**config.mk**
```make
export PLATFORM = asap7
export DESIGN_NAME = multi_channel_clock_gate_ctrl
export DESIGN_NICKNAME = d
export VERILOG_FILES = /design/src/rtl/clk_gate_pkg.sv /design/src/rtl/clock_gate_cell.sv /design/src/rtl/multi_channel_clock_gate_ctrl.sv
export SDC_FILE = /design/constraint.sdc
export NUM_CORES = 1
export LEC_CHECK = 0
export BUFFER_PORTS_ARGS = -buffer_cell BUFx2_ASAP7_75t_R
export CAP_MARGIN = 20
export CORE_ASPECT_RATIO = 1.2
export CORE_MARGIN = 1
export CORE_UTILIZATION = 40
export CORNER = TC
export DETAILED_ROUTE_END_ITERATION = 8
export GPL_TIMING_DRIVEN = 0
export HOLD_SLACK_MARGIN = 12.0
export PLACE_DENSITY_LB_ADDON = 0.3
export SKIP_LAST_GASP = 1
export SLEW_MARGIN = 15
export SYNTH_ARGS = -nofsm -noshare
export SYNTH_HDL_FRONTEND = slang
export SYNTH_SLANG_ARGS = --single-unit
```
**constraint.sdc**
```tcl
# times in ps, capacitances in fF
create_clock -name clk_in -period 275 [get_ports clk_in]
set_input_delay 13.75 -clock clk_in [delete_from_list [all_inputs] [get_ports clk_in]]
set_output_delay 13.75 -clock clk_in [all_outputs]
set_load 0.5 [all_outputs]
```
**src/rtl/clk_gate_pkg.sv**
```systemverilog
// Shared types and helpers for the multi-channel clock gating controller.
package clk_gate_pkg;

    typedef enum logic [1:0] {
        ST_ON   = 2'b00,
        ST_WAKE = 2'b01,
        ST_OFF  = 2'b10
    } state_t;

    localparam int MAX_CH = 32;

    // Bits needed to count 0..value-1; never narrower than one bit.
    function automatic int clog2(input int value);
        int result;
        int remain;
        result = 0;
        remain = value - 1;
        while (remain > 0) begin
            result = result + 1;
            remain = remain >> 1;
        end
        return (result < 1) ? 1 : result;
    endfunction

endpackage

```
**src/rtl/clock_gate_cell.sv**
```systemverilog
// Glitch-free clock gate: low-phase transparent latch followed by an AND.
module clock_gate_cell (
    input  logic clk_in,
    input  logic en,
    input  logic test_mode,
    output logic clk_out
);

    logic r_latch;

    // Enable is only captured while the clock is low, so clk_out passes whole high phases only.
    always_latch begin
        if (!clk_in) begin
            r_latch <= en | test_mode;
        end
    end

    assign clk_out = clk_in & r_latch;

endmodule

```
**src/rtl/multi_channel_clock_gate_ctrl.sv**
```systemverilog
// Per-channel idle detection, wake handshake and clock gating for NUM_CH channels.
module multi_channel_clock_gate_ctrl
    import clk_gate_pkg::*;
#(
    parameter int NUM_CH            = 4,
    parameter int CNT_W             = 8,
    parameter int WAKE_CYCLES       = 2,
    parameter int SYNC_STAGES       = 2,
    parameter int ENABLE_ACTIVE_LOW = 0
) (
    input  logic              clk_in,
    input  logic              rst,
    input  logic [CNT_W-1:0]  idle_thresh,
    input  logic [NUM_CH-1:0] ch_busy,
    input  logic [NUM_CH-1:0] ch_wake_req,
    input  logic [NUM_CH-1:0] ch_force_on,
    input  logic              test_mode,
    output logic [NUM_CH-1:0] clk_out,
    output logic [NUM_CH-1:0] ch_clk_en,
    output logic [NUM_CH-1:0] ch_ready,
    output logic              all_gated
);

    localparam int              WAKE_W    = clog2(WAKE_CYCLES);
    localparam logic [WAKE_W-1:0] WAKE_LAST = WAKE_W'(WAKE_CYCLES - 1);

    logic [NUM_CH-1:0] w_busy;
    logic [NUM_CH-1:0] w_wakeS;
    logic [NUM_CH-1:0] w_idle;
    logic [NUM_CH-1:0] w_isOff;

    state_t            r_state      [NUM_CH];
    state_t            w_stateNxt   [NUM_CH];
    logic [CNT_W-1:0]  r_idleCnt    [NUM_CH];
    logic [CNT_W-1:0]  w_idleCntNxt [NUM_CH];
    logic [WAKE_W-1:0] r_wakeCnt    [NUM_CH];
    logic [WAKE_W-1:0] w_wakeCntNxt [NUM_CH];

    logic [NUM_CH-1:0] r_clkEn;
    logic [NUM_CH-1:0] r_ready;
    logic              r_allGated;

    assign w_busy = (ENABLE_ACTIVE_LOW != 0) ? ~ch_busy : ch_busy;
    assign w_idle = ~w_busy & ~w_wakeS & ~ch_force_on;

    generate
        if (SYNC_STAGES == 0) begin : g_noSync
            assign w_wakeS = ch_wake_req;
        end else begin : g_sync
            logic [NUM_CH-1:0] r_sync [SYNC_STAGES];

            // Multi-flop synchroniser for the asynchronous wake requests.
            always_ff @(posedge clk_in) begin
                if (rst) begin
                    for (int s = 0; s < SYNC_STAGES; s++) begin
                        r_sync[s] <= '0;
                    end
                end else begin
                    r_sync[0] <= ch_wake_req;
                    for (int s = 1; s < SYNC_STAGES; s++) begin
                        r_sync[s] <= r_sync[s-1];
                    end
                end
            end

            assign w_wakeS = r_sync[SYNC_STAGES-1];
        end
    endgenerate

    // Next-state and counter logic for every channel; each channel is independent.
    always_comb begin
        for (int i = 0; i < NUM_CH; i++) begin
            w_stateNxt[i]   = r_state[i];
            w_idleCntNxt[i] = r_idleCnt[i];
            w_wakeCntNxt[i] = r_wakeCnt[i];
            unique case (r_state[i])
                ST_ON: begin
                    if (w_idle[i]) begin
                        if ((idle_thresh != '0) && (r_idleCnt[i] >= (idle_thresh - CNT_W'(1)))) begin
                            w_stateNxt[i] = ST_OFF;
                        end
                        if (r_idleCnt[i] != '1) begin
                            w_idleCntNxt[i] = r_idleCnt[i] + CNT_W'(1);
                        end
                    end else begin
                        w_idleCntNxt[i] = '0;
                    end
                end
                ST_OFF: begin
                    if (w_busy[i] || w_wakeS[i] || ch_force_on[i]) begin
                        w_stateNxt[i]   = ST_WAKE;
                        w_wakeCntNxt[i] = '0;
                    end
                end
                ST_WAKE: begin
                    if (r_wakeCnt[i] == WAKE_LAST) begin
                        w_stateNxt[i]   = ST_ON;
                        w_idleCntNxt[i] = '0;
                    end else begin
                        w_wakeCntNxt[i] = r_wakeCnt[i] + WAKE_W'(1);
                    end
                end
                default: begin
                    w_stateNxt[i] = ST_ON;
                end
            endcase
        end
    end

    // Decode of the current state used for the registered all-gated flag.
    always_comb begin
        for (int i = 0; i < NUM_CH; i++) begin
            w_isOff[i] = (r_state[i] == ST_OFF);
        end
    end

    // State, counters and registered outputs; enables are computed from next state so they align with it.
    always_ff @(posedge clk_in) begin
        if (rst) begin
            for (int i = 0; i < NUM_CH; i++) begin
                r_state[i]   <= ST_ON;
                r_idleCnt[i] <= '0;
                r_wakeCnt[i] <= '0;
            end
            r_clkEn    <= '1;
            r_ready    <= '1;
            r_allGated <= 1'b0;
        end else begin
            for (int i = 0; i < NUM_CH; i++) begin
                r_state[i]   <= w_stateNxt[i];
                r_idleCnt[i] <= w_idleCntNxt[i];
                r_wakeCnt[i] <= w_wakeCntNxt[i];
                r_clkEn[i]   <= (w_stateNxt[i] != ST_OFF);
                r_ready[i]   <= (w_stateNxt[i] == ST_ON);
            end
            r_allGated <= &w_isOff;
        end
    end

    assign ch_clk_en = r_clkEn;
    assign ch_ready  = r_ready;
    assign all_gated = r_allGated;

    generate
        for (genvar g = 0; g < NUM_CH; g++) begin : g_gate
            clock_gate_cell u_gate (
                .clk_in    (clk_in),
                .en        (r_clkEn[g]),
                .test_mode (test_mode),
                .clk_out   (clk_out[g])
            );
        end
    endgenerate

endmodule

```
==> impl_metrics.csv <==
group,metric,value,unit
placement,placed_cells,548,
critical_path,required,261,ps
yosys,netlist_instances,421,
final_layout,area_delta_synth_final,29.3,%
min_path,hold_path_class,"in -> reg",
routing,wl_m3,596,microns
floorplanning,core_area,130,sq um
yosys,synth_seq_cells,65,
routing,wirelength,1.10,mm
floorplanning,die_w,12.5,microns
pwr,ir_drop,4540,uV
yosys,yosys.area.top_type,"DFFHQNx1",
timing,worst_slack,-51.4,ps
global_routing,grt_use_total,0.0772,
critical_path,start_kind,"latch",
pwr,clkPwrFrac,0.490,
routing,routed.top_layer,"M5",
pwr,p_leak,69.9,nW
final_layout,layout_commonest_cell,"BUFx2",
outcome,violations,"setup timing",
placement,gp_congestion,0.515,
placement,io_buffers,35,
final_layout,final_cells,660,
floorplanning,io_pins,36,
routing,first_iter_violations,121,
floorplanning,die-area,183,sq um
routing,ant_nets,0,
timing,hold_viol,0,
clock_network,tritoncts,"built",
routing,vias_per_cell,6.57,
yosys,synth_nets,444,
critical_path,path_class,"latch -> out",
routing,drc,0,
routing,wl_m2,379,microns
yosys,synth_top_area_frac,0.335,
timing,setup_violations,25,
flow_run,cap_violations,0,
routing,wire_per_inst,1.66,microns
critical_path,crit_path_max_fanout,1,
timing,slew_headroom,0.687,
global_routing,grt.overflow.total,0,
final_layout,diodes,0,
pwr,p_sw_frac,0.243,
yosys,synth_area_leaders,"DFFHQNx1 (34%), OR3x1 (5.8%), AO21x1 (5.1%)",
yosys,ys_warn_count,1,
outcome,status,"finished with violations",
final_layout,fin_nets,586,
pwr,seqPwrFrac,0.408,
global_routing,grt_pass1_vias,4218,
final_layout,drive_gt1_frac,0.495,
yosys,synth.cell_area,53.0,sq um
clock_network,path_clk_slew,22,ps
timing,finalMaxSlewViolations,0,
pwr,p_int,0.000516,W
routing,firstDrtPassIters,4,
pwr,power.switching,0.000166,W
floorplanning,die_h,14.6,microns
floorplanning,initial_core_util,0.408,
critical_path,crit_arrival,313,ps
pwr,power_per_cell_area,9940,nW/um^2
routing,wl_m4,73,microns
pwr,power.share.combinational,0.102,
final_layout,final_cell_mix,"BUFx2 (95), DFFHQNx1 (61), BUFx3 (53)",
global_routing,grt_pass1_wl,1.80,mm
critical_path,end_kind,"output port",
routing,num_vias,4337,
placement,hpwl,757,microns
floorplanning,num_rows,46,
timing,worst_pin_slew,100,ps
timing,clock-skew-final,4.00,ps
final_layout,utilization,0.527,
timing,rsz0062_at_grt,"true",
yosys,yosys.cell_types.count,41,
final_layout,nFillCells,659,
yosys,avgSynthCellArea,0.126,sq um
clock_network,clk_latency,86,ps
global_routing,grt_max_degree,13,
-- synthesized netlist by cell type --
library cell,number
DFFHQNx1,61
INVx1,44
OR3x1,35
AO21x1,31
AND2x2,30
AOI21x1,21
BUFx2,19
NAND2x1,18
OA21x2,17
AND3x1,15
OR4x1,14
OA211x2,12
OAI21x1,12
OR2x2,12
NOR2x1,11
AO221x1,8
OR5x1,6
XOR2x2,6
DLLx1,4
MAJx2,4
XNOR2x2,4
AND4x1,3
AO211x2,3
AOI211x1,3
OA222x2,3
AND4x2,2
AO22x1,2
BUFx3,2
BUFx4f,2
INVx2,2
NOR2x2,2
NOR3x1,2
OA22x2,2
OR4x2,2
AND2x4,1
AO222x2,1
AO32x1,1
NAND2x2,1
OA31x2,1
OR2x6,1
XNOR2x1,1
-- stage by stage --
step / setup TNS (ps) / hold WS, ps / setup slack (ps) / instance area, sq um / total power [W]
6_report: -364 / 14.5 / -51.4 / 68.6 / 0.000682
4_1_cts: -563 / 13.5 / -53.6 / 67.9 / 0.000684
2_1_floorplan: -349 / 19.8 / -35.6 / 53.3 / 0.000371
3_5_place_dp: -828 / 36.5 / -57.5 / 58.5 / 0.000403
3_3_place_gp: -787 / 36.5 / -55.3 / 58.5 / 0.000403
5_1_grt: -540 / 17.0 / -59.1 / 68.6 / 0.000702
-- worst max-delay path, stage by stage, from the launching register on --
cell,delay [ps]
DLLx1,46
AND2x2,20
BUFx3,16
-- kinds of logic after synthesis --
logic type / synth area share
AND/OR/NAND/NOR: 0.275
AO/OA/AOI/OAI: 0.258
buffers and inverters: 0.0723
flip-flops: 0.335
XOR/XNOR: 0.0335
adder cells (fa/ha/maj): 0.00990
latches: 0.0165
-- cell type report --
type                    instances  area, sq um  share of cell area
plain buffers                  15         1.22              0.0179
flip-flops and latches         65         18.7               0.272
repair buffers                131         10.4               0.151
inverters                      46         2.08              0.0304
clock inverters                 4        0.350             0.00510
multi-input cells             287         30.6               0.446
clock buffers                  20         2.62              0.0383
well taps                      92         2.68              0.0391
-- path summary, 6_finish.rpt --
kind,from,endpoint,slack (ps),depth (start not counted)
worst max-delay path,g_gate[1].u_gate.r_latch,clk_out[1],-51,2
worst min-delay path,ch_busy[2],r_idleCnt[2][7],14,4
worst max register to register,r_idleCnt[2][0],r_state[2][1],-22,8
worst min register to register,g_sync.r_sync[0][1],g_sync.r_sync[0][5],46,1
-- layer usage --
layer	global-route usage	vias up
M4	0.0248	46
M6	0	0
M2	0.148	2330
M3	0.169	195
M5	0.0301	0
M7	0	-
M1	-	1766
-- state kept, by name (all words and copies together) (netlist names) --
name                   cells
all_gated                  1
ch_clk_en                  4
ch_ready                   4
g_gate.u_gate.r_latch      4
g_sync.r_sync              8
r_idleCnt                 32
r_state                    8
r_wakeCnt                  4
-- power by group through the flow --
stage / clock, W / sequential, W / combinational (W)
after floorplan: 0.0000381 / 0.000290 / 0.0000422
after global placement: 0.0000566 / 0.000291 / 0.0000554
after detailed placement: 0.0000566 / 0.000291 / 0.0000559
after CTS: 0.000335 / 0.000278 / 0.0000699
after global routing: 0.000351 / 0.000279 / 0.0000728
final: 0.000334 / 0.000278 / 0.0000695
-- repair_timing --
action,4_1_cts,5_1_grt
pin swaps,41,27
gates cloned,0,0
setup endpoints to repair,40,37
resized for setup,7,3
hold endpoints to repair,32,0
hold buffers,53,0
setup buffers,36,11
Power figures use the tool's default switching activity.
